File: config.mk
export PLATFORM = asap7
export DESIGN_NAME = seq_mult4_ctrl
export DESIGN_NICKNAME = d
export VERILOG_FILES = /design/src/rtl/seq_mult4_ctrl.sv
export SDC_FILE = /design/constraint.sdc
export NUM_CORES = 1
export LEC_CHECK = 0
export ABC_AREA = 1
export BUFFER_PORTS_ARGS = -buffer_cell BUFx2_ASAP7_75t_R
export CAP_MARGIN = 25
export CORE_MARGIN = 0.75
export CORE_UTILIZATION = 58
export CORNER = WC
export DETAILED_ROUTE_END_ITERATION = 8
export GPL_TIMING_DRIVEN = 0
export PLACE_DENSITY = 0.88
export SYNTH_ARGS = -nofsm -noshare
export SYNTH_HDL_FRONTEND = slang
export SYNTH_SLANG_ARGS = --single-unit
File: constraint.sdc
# times in ps, capacitances in fF
create_clock -name clk -period 468 [get_ports clk]
set_clock_uncertainty 20 [all_clocks]
set_input_delay 23.4 -clock clk [delete_from_list [all_inputs] [get_ports clk]]
set_output_delay 23.4 -clock clk [all_outputs]
set_load 2 [all_outputs]
File: src/rtl/seq_mult4_ctrl.sv
// rtl/seq_mult4_ctrl.sv - shift-and-add unsigned multiplier controller around an external adder
// Drives the adder operands each RUN cycle and shifts {cout, sum} back into A:Q.
module seq_mult4_ctrl #(
    parameter int WIDTH = 4
) (
    input  logic               clk,
    input  logic               rst,
    input  logic               start,
    input  logic [WIDTH-1:0]   mcand,
    input  logic [WIDTH-1:0]   mplier,
    output logic               busy,
    output logic               done,
    output logic [2*WIDTH-1:0] product,
    output logic [WIDTH-1:0]   add_a,
    output logic [WIDTH-1:0]   add_b,
    output logic               add_cin,
    input  logic [WIDTH-1:0]   add_s,
    input  logic               add_cout
);

    localparam int CW = (WIDTH > 1) ? $clog2(WIDTH) : 1;
    localparam logic [CW-1:0] CNT_LAST = CW'(WIDTH - 1);

    typedef enum logic [1:0] {
        ST_IDLE,
        ST_RUN,
        ST_DONE
    } state_t;

    state_t               state_q, state_d;
    logic [WIDTH-1:0]     m_q, m_d;
    logic [WIDTH-1:0]     q_q, q_d;
    logic [WIDTH-1:0]     a_q, a_d;
    logic [CW-1:0]        cnt_q, cnt_d;
    logic [2*WIDTH-1:0]   product_q, product_d;

    always_comb begin
        state_d   = state_q;
        m_d       = m_q;
        q_d       = q_q;
        a_d       = a_q;
        cnt_d     = cnt_q;
        product_d = product_q;
        case (state_q)
            ST_IDLE: begin
                if (start) begin
                    m_d     = mcand;
                    q_d     = mplier;
                    a_d     = '0;
                    cnt_d   = '0;
                    state_d = ST_RUN;
                end
            end
            ST_RUN: begin
                // The carry-out becomes the new A MSB, so no product bit is lost.
                a_d   = {add_cout, add_s[WIDTH-1:1]};
                q_d   = {add_s[0], q_q[WIDTH-1:1]};
                cnt_d = cnt_q + CW'(1);
                if (cnt_q == CNT_LAST) begin
                    product_d = {a_d, q_d};
                    state_d   = ST_DONE;
                end
            end
            ST_DONE: begin
                state_d = ST_IDLE;
            end
            default: begin
                state_d = ST_IDLE;
            end
        endcase
    end

    always_ff @(posedge clk) begin
        if (rst) begin
            state_q   <= ST_IDLE;
            m_q       <= '0;
            q_q       <= '0;
            a_q       <= '0;
            cnt_q     <= '0;
            product_q <= '0;
        end else begin
            state_q   <= state_d;
            m_q       <= m_d;
            q_q       <= q_d;
            a_q       <= a_d;
            cnt_q     <= cnt_d;
            product_q <= product_d;
        end
    end

    assign busy    = (state_q != ST_IDLE);
    assign done    = (state_q == ST_DONE);
    assign product = product_q;
    assign add_a   = a_q;
    assign add_b   = ((state_q == ST_RUN) && q_q[0]) ? m_q : '0;
    assign add_cin = 1'b0;

endmodule

# Word level (Yosys, flattened, before mapping)
# Index checks and enable logic that the tools add are counted.
totals:
  in_bits: 16
  regBits: 24
  output_inout_bits: 19
classes:
  n_eq_ne: 5
  add_sub_neg: 1
  mux: 10
  n_reduce_logical: 8
op_table:
  columns: ["cell", "n"]
  rows:
  - ["$pmux 4 s2", 2]
  - ["$mux 4", 3]
  - ["$pmux 2 s2", 2]
  - ["$reduce_and 2->1", 4]
  - ["$mux 2", 3]
  - ["$eq 2x2->1 const B", 2]
  - ["$ne 2x2->1 const B", 2]
  - ["$reduce_bool 2->1", 2]
  - ["$add 2x1->2 const B", 1]
  - ["$eq 2x1->1 const B", 1]
  - ["$logic_not 2->1", 1]
  - ["$logic_and 1x1->1", 1]

# Longest topological paths before layout
# Gate-level depths: netlist of run 1.
logic_depth:
  depth_word: 3
  depth_mapped: 7
  depth_no_buf: 5

# Worst setup path before layout of run 1
# Ideal clock, no wire load.
synth_path:
  path_type: "reg2reg"
  start: "register state_q[0]"
  end: "register product_q[4], in the netlist product[4]"
  setup_slack_ps: 172.1
  stages_incl_launch_ff: 5
  n_path_buf: 0
  arrival_time_ps: 246.0
  setup_time_ps: 29.9
  required_ps: 418.1
  cell_sequence: "DFFHQNx1 INVx2 NAND2x2 OAI21x1 AOI21x1"
synth_between:
  elab_chain_cells: 2
synth_rtl:
  columns: ["item", "line", "source"]
  rows:
  - ["start, declared", "30", "state_t state_q, state_d;"]
  - ["start signal, assigned", "82", "state_q <= state_d;"]
  - ["$eq 2x1->1", "44", "case (state_q)"]
  - ["$reduce_and 2->1 (no source line)", null, null]
  - ["end signal, assigned", "87", "product_q <= product_d;"]
  - ["end, declared", "35", "logic [2*WIDTH-1:0] product_q, product_d;"]
# Every way passes these cells.
# A chain may end at the register's enable or synchronous reset.

# Final worst setup path of run 1
layout_path:
  start: "register state_q[1]"
  end: "output port add_b[2]"
layout_between:
  elab_chain_cells: 3
layout_rtl:
  columns: ["item", "line", "source"]
  rows:
  - ["$eq 2x1->1", "95", "assign add_b = ((state_q == ST_RUN) && q_q[0]) ? m_q : '0;"]
  - ["$logic_and 1x1->1", "95", null]
  - ["$mux 4", "95", null]
  - ["end, declared", "15", "output logic [WIDTH-1:0] add_b,"]
# Every way passes these cells.

==> results.md, run 1 <==
* Syn nets at 166
* Setup Fix Bufs, Post-CTS at 0
* Critical Path End Type: output pin
* Post-synthesis cell area at 19.7 µm²
* Ant. Diodes at 0
* RSZ-0062 raised after global routing: no
* Hpwl dp at 249 µm
* Static Leakage at 0.322 µW
* Nets@finish at 239
* Crit Path Class: reg -> out
* Via Count at 1,454
* Design Power at 98.6 µW
* M4 wire length at 23 µm
* Register area at 7.00 µm²
* Worst Path Arrival at 385 ps
* Routed wl M3 at 207 µm
* Power per cell area at 3760 mW/mm²
* Synth cell count leaders: 30 x AOI21x1, 30 x INVx1, 24 x DFFHQNx1
* Die ar. at 53.7 µm²
* Inserted Clock Buffers at 3
* Seq/Total Area, Yosys at 35.6%
* Largest net degree at the start of global routing at 14
* Top cell type's share of synthesized area at 35.6%
* Max-cap violations at 0
* GPL Wtd Cong at 0.460
* CTS tree: done
* Die Y at 7.33 µm
* # IOs at 35
* Final Cycle Share at 91.6%
* Routed WL at 379 µm
* Global-route wire length before repair at 628 µm
* Die width at 7.33 µm
* DRT iter0 DRCs at 25
* Ys flop type: DFFHQNx1
* Top area cells in the synthesized netlist: DFFHQNx1 36%, AOI21x1 18%, NAND2x1 8.4%
* H-tree depth at 1
* Number of cells produced by synthesis at 150
* DR pass1 iterations at 2
* Global route overflow at 0
* Actual slew at the worst max-slew pin at 149 ps
* Synth area leader: DFFHQNx1
* Core Area at 32.8 µm²
* Synth cell types at 22
* Number of I/O port buffers at 33
* Slew Viols, Final at 0
* Area delta synth->final at 33.1%
* CTS root buf: BUFx2
* Peak VDD IR at 3620 µV
* Synthesized flop and latch total at 24
* Worst-Skew Late Latency at 75 ps
* Final worst setup slack at 39.1 ps
* Initial core utilization at 60.1%
* Final Hold Fails at 0
* Share of cells above drive strength 1 at 41.0%
* Pre-CTS WS at 136 ps
* Worst rel slew slack at 53.5%
* Post-synth ARST share at 0%
* Final Cell Area at 26.2 µm²
* Outcome: completed
* Dpl cell area at 23.3 µm²
* Worst hold path class: in -> reg
* Num rows at 21
* M2 Wirelength at 128 µm
* Worst EP required at 425 ps
* WHS at 8.83 ps
* FMAX at 2.33 GHz
* WL/cell at 1.44 µm
* Routed Antenna Nets at 0
* Yosys warns at 1
* Post-route DRC at 0
* Vias in the first global route at 1,501
* Setup TNS at 0 ps
* Clock transition at path regs at 66 ps
* Min Tclk post-route at 429 ps
* Multi-input logic area at 9.80 µm²
* CTS Sinks at 24
* Max clock buf depth at 2
* Final setup viols at 0
* Fill cells at 157
* Average vias per placed instance at 5.51
* Crit-path max FO at 10
* Startpoint Class: register
* Avg Cell Area, Syn at 0.131 µm²
* Total track usage at 9.67%
## what timing repair did
action,4_1_cts,5_1_grt
setup endpoints to repair,0,0
gates resized for setup,0,0
hold buffers,35,0
hold endpoints to repair,23,0
## critical path: stages, from the launching register on
cell and delay (ps):
DFFHQNx1 104, BUFx12f 39, INVx5 13, NOR2x2 36, BUFx12f 44, AND3x2 40
BUFx2 32
## path summary, 6_finish.rpt
| path | slack (ps) | cells past startpoint | endpoint | startpoint |
|---|---|---|---|---|
| worst min-delay path | 9 | 5 | m_q[3] | start |
| worst min register to register | 72 | 3 | product[5] | product[5] |
| worst max-delay path | 39 | 6 | add_b[2] | state_q[1] |
| worst max register to register | 100 | 8 | q_q[3] | state_q[1] |
## per-layer routing
metal / global-route usage [%] / vias to the layer above / part of all wire (%)
M3: 22.8 / 62 / 55
M5: 4.09 / 0 / 5.3
M1: - / 611 / -
M6: 0 / 0 / 0
M2: 18.2 / 758 / 34
M7: 0 / - / 0
M4: 1.78 / 23 / 6.1
## flip-flops by register name, summed over array words and instances (netlist names)
| signal | count |
|---|---|
| add_a | 4 |
| cnt_q | 2 |
| m_q | 4 |
| q_q | 4 |
| state_q | 2 |
| product | 8 |
## through the flow
step | utilization [%] | instances
after floorplan | - | 150
after global placement | 71.2 | 225
after detailed placement | 71.2 | 225
after CTS | 80.0 | 264
after global routing | 80.0 | 264
final | 80.0 | 264
## logic make-up after synthesis
logic type	after synthesis	synth area share, %
buffers and inverters	41	14.4
AOI/OAI and AO/OA	44	26.7
and+or+nand+nor	40	23.1
DFF	24	35.6
other	1	0.222
## where the power goes
group          internal, µW  switching, µW
clock                  8.22           14.8
combinational          10.4           13.7
sequential             50.1           1.06
## cell type report
| cell class | count | share of cell area, % |
|---|---|---|
| buffer | 8 | 4.79 |
| clock buffer | 4 | 1.28 |
| inverter | 33 | 6.07 |
| multi-input combinational | 84 | 37.4 |
| sequential | 24 | 26.7 |
| tap | 42 | 4.67 |
| tie | 1 | 0.167 |
| timing repair buffer | 68 | 18.9 |
## placed cells by master, fill, tap and decap left out, drive strengths merged
cell / count
DFFHQN: 24
NOR2: 4
AND2: 1
INV: 33
NAND2: 20
AOI21: 30
NAND3: 9
AOI211: 2
AND3: 6
BUF: 80
OAI21: 12
TIELO: 1
No activity file was read; power rests on OpenSTA's default activity.
==> run 2: changes to the inputs <==
MAX_ROUTING_LAYER = M5   (was default)
==> results.md, run 2 (same netlist as run 1, synthesis figures left out) <==
* WL/cell at 1.43 µm
* Initial core utilization at 60.1%
* Post-route DRC at 0
* Most common cell after layout, fill and taps aside: BUFx2
* Worst EP required at 425 ps
* Clock transition at path regs at 65 ps
* Actual slew at the worst max-slew pin at 149 ps
* # IOs at 35
* DR pass1 iterations at 2
* Global-route wire length before repair at 628 µm
* Share of cells above drive strength 1 at 41.0%
* Slew Viols, Final at 0
* Average vias per placed instance at 5.50
* Largest net degree at the start of global routing at 14
* GPL Wtd Cong at 0.494
* Critical Path End Type: output pin
* Setup TNS at 0 ps
* DRT iter0 DRCs at 18
* Power per cell area at 3760 mW/mm²
* CTS root buf: BUFx2
* Post-Place Cells at 225
* Routed WL at 378 µm
* Min Tclk post-route at 428 ps
* Number of flip-flops in the largest register at 8
* Outcome: completed
* Die ar. at 53.7 µm²
* Via Count at 1,453
* Nets@finish at 239
* Finished Layout Cells at 264
* Core Area at 32.8 µm²
* Worst-Skew Late Latency at 74 ps
* Final Hold Fails at 0
* Dpl cell area at 23.3 µm²
* CTS Sinks at 24
* Die width at 7.33 µm
* Worst hold path class: in -> reg
* Number of I/O port buffers at 33
* Worst Path Arrival at 384 ps
* Fill cells at 157
* Commonest non-fill, non-tap cells in the layout: 73 x BUFx2, 30 x INVx1, 30 x AOI21x1
* H-tree depth at 1
* Ant. Diodes at 0
* Final Cell Area at 26.2 µm²
* Vias in the first global route at 1,495
* Final Cycle Share at 91.4%
* Worst rel slew slack at 53.6%
* Global route overflow at 0
* M2 GRT Util at 18.1%
* Crit-path max FO at 10
* Startpoint Class: register
* FMAX at 2.34 GHz
* Num rows at 21
* Peak VDD IR at 3610 µV
* Inserted Clock Buffers at 3
* RSZ-0062 raised after global routing: no
* M4 GRT Util at 2.03%
* Area delta synth->final at 33.1%
* Max-cap violations at 0
* Most used routing layer: M3
* Static Leakage at 0.322 µW
* Setup Fix Bufs, Post-CTS at 0
* Final setup viols at 0
* Total track usage at 12.7%
* GR Layer Usage M3 at 22.9%
* Crit Path Class: reg -> out
* Hpwl dp at 249 µm
* Die Y at 7.33 µm
* Routed Antenna Nets at 0
* Max clock buf depth at 2
* CTS tree: done
[run 2: power by group]
part	switching, µW	total, µW	internal (µW)
clock	14.8	23.0	8.22
combinational	13.7	24.4	10.4
sequential	1.05	51.2	50.1
[run 2: timing repair]
item / in CTS / in global routing
resized for setup: 0 / 0
endpoints found under the hold margin: 23 / 0
hold buffers: 35 / 0
[run 2: path summary, 6_finish.rpt]
kind	start	end	slack [ps]	depth (start not counted)
setup / recovery	state_q[1]	add_b[2]	40	6
hold / removal	start	q_q[1]	10	5
setup reg to reg	state_q[1]	q_q[3]	101	8
hold reg to reg	product[5]	product[5]	72	3
[run 2: per-layer routing]
layer | vias up | routed length [µm]
M3 | 65 | 208
M1 | 611 | -
M5 | 0 | 19
M4 | 23 | 23
M6 | 0 | 0
M7 | - | 0
M2 | 754 | 127
[run 2: critical path, cell delays in order, from the launching register on]
cell and delay (ps):
DFFHQNx1 104, BUFx12f 39, INVx5 13, NOR2x2 35
BUFx12f 43, AND3x2 40, BUFx2 32
[run 2: layout make-up]
| type | instances | area [µm²] | area share [%] |
|---|---|---|---|
| clock buffers | 4 | 0.335 | 1.28 |
| tie cells | 1 | 0.0437 | 0.167 |
| multi-input cells | 84 | 9.80 | 37.4 |
| inverters | 33 | 1.59 | 6.07 |
| flip-flops and latches | 24 | 7.00 | 26.7 |
| repair buffers | 68 | 4.96 | 18.9 |
| well taps | 42 | 1.22 | 4.67 |
| plain buffers | 8 | 1.25 | 4.79 |
[run 2: per-stage QoR]
step,total power [µW],hold slack (ps),util (%),setup WS [ps]
after floorplan,68.7,15.3,-,172
after global placement,72.8,46.5,71.2,140
after detailed placement,73.2,47.2,71.2,136
after CTS,98.1,7.06,80.0,42.6
after global routing,101,6.59,80.0,25.0
final,98.5,9.59,80.0,40.4
==> run 3: changes to the inputs <==
PLACE_DENSITY = 0.85   (was 0.88)
==> results.md, run 3 (same netlist as run 1, synthesis figures left out) <==
* CTS root buf: BUFx2
* Largest net degree at the start of global routing at 13
* DRT iter0 DRCs at 10
* # IOs at 35
* Fill cells at 157
* H-tree depth at 1
* CTS tree: done
* Clock transition at path regs at 61 ps
* Worst reg-to-reg setup slack at 110 ps
* Num rows at 21
* Outcome: completed
* RSZ-0062 raised after global routing: no
* Critical Path End Type: output pin
* Crit Path Class: reg -> out
* Power per cell area at 3630 mW/mm²
* Post-route DRC at 0
* Multi-input logic area at 9.80 µm²
* WL/cell at 1.29 µm
* Initial core utilization at 60.1%
* Slew Viols, Final at 0
* Number of flip-flops in the largest register at 8
* Die ar. at 53.7 µm²
* DR pass1 iterations at 2
* Worst EP required at 425 ps
* Nets@finish at 235
* # resized after CTS at 0
* Global route overflow at 0
* Area delta synth->final at 31.0%
* Dpl cell area at 23.3 µm²
* Register area at 7.00 µm²
* GPL Wtd Cong at 0.484
* Via Count at 1,442
* Commonest non-fill, non-tap cells in the layout: 69 x BUFx2, 30 x INVx1, 30 x AOI21x1
* Crit-path max FO at 10
* Actual slew at the worst max-slew pin at 149 ps
* Routed WL at 333 µm
* Worst hold path class: in -> reg
* Worst-Skew Late Latency at 73 ps
* Peak VDD IR at 2800 µV
* Clk pwr share at 20.1%
* Share of cells above drive strength 1 at 39.6%
* Power share of the combinational group at 25.3%
* Total track usage at 11.0%
* Routed Antenna Nets at 0
* Average vias per placed instance at 5.57
* Switching share of power at 29.9%
* Die width at 7.33 µm
* Most common cell after layout, fill and taps aside: BUFx2
* Global-route wire length before repair at 558 µm
* Hpwl dp at 240 µm
* CTS Sinks at 24
* Final setup viols at 0
* Internal power at 65.3 µW
* Worst rel slew slack at 53.6%
* Startpoint Class: register
* Die Y at 7.33 µm
* Final Cycle Share at 90.9%
* Switching Power at 27.9 µW
* Number of I/O port buffers at 33
* Seq pwr share at 54.6%
* Min Tclk post-route at 425 ps
* Inserted Clock Buffers at 3
* Design Power at 93.5 µW
* Max-cap violations at 0
* Ant. Diodes at 0
* Worst Path Arrival at 382 ps
* Setup TNS at 0 ps
* Final Cell Area at 25.8 µm²
* Static Leakage at 0.316 µW
* Vias in the first global route at 1,390
* FMAX at 2.35 GHz
* Core Area at 32.8 µm²
* WHS at 1.34 ps
* Final Hold Fails at 0
* Max clock buf depth at 2
-- run 3: power groups by stage --
stage / registers, µW / logic (µW) / clock network, µW
6_report: 51.1 / 23.7 / 18.8
2_1_floorplan: 53.0 / 15.7 / 0
4_1_cts: 51.1 / 23.6 / 19.2
3_5_place_dp: 53.1 / 20.1 / 0
3_3_place_gp: 53.1 / 19.8 / 0
5_1_grt: 51.3 / 24.9 / 20.4
-- run 3: worst paths after layout --
path,start,end,depth (start not counted)
worst max register to register,state_q[1],q_q[3],8
worst min-delay path,rst,q_q[1],5
worst max-delay path,state_q[1],add_b[3],6
worst min register to register,product[0],product[0],3
-- run 3: worst max-delay path, cell delays in order, from the launching register on --
cell      delay [ps]
DFFHQNx1         101
BUFx12f           39
INVx5             13
NOR2x2            35
BUFx12f           43
AND3x2            41
BUFx2             32
-- run 3: cell type report --
type                            count  share of cell area (%)
Timing Repair Buffer               64                    18.1
Multi-Input combinational cell     84                    38.0
Tie cell                            1                   0.170
Buffer                              8                    4.86
Inverter                           33                    6.16
Clock buffer                        3                   0.848
Tap cell                           42                    4.75
Sequential cell                    24                    27.1
-- run 3: stage by stage --
stage | std cells | utilization [%] | setup slack, ps
detailed placement | 225 | 71.2 | 137
floorplan | 150 | - | 172
global placement | 225 | 71.2 | 138
global route | 259 | 78.7 | 27.9
CTS | 259 | 78.7 | 44.5
finish | 259 | 78.7 | 42.8
-- run 3: what timing repair did --
action	4_1_cts	5_1_grt
hold buffers	31	0
hold endpoints to repair	23	0
setup buffers	0	0
-- run 3: per-layer routing --
| metal | share of wire (%) | vias up | wire, µm | GRT usage [%] |
|---|---|---|---|---|
| M1 | - | 602 | - | - |
| M2 | 37 | 759 | 124 | 17.2 |
| M3 | 50 | 55 | 168 | 17.5 |
| M4 | 5.4 | 26 | 18 | 2.51 |
| M5 | 6.6 | 0 | 22 | 4.09 |
| M6 | 0 | 0 | 0 | - |
| M7 | 0 | - | 0 | - |
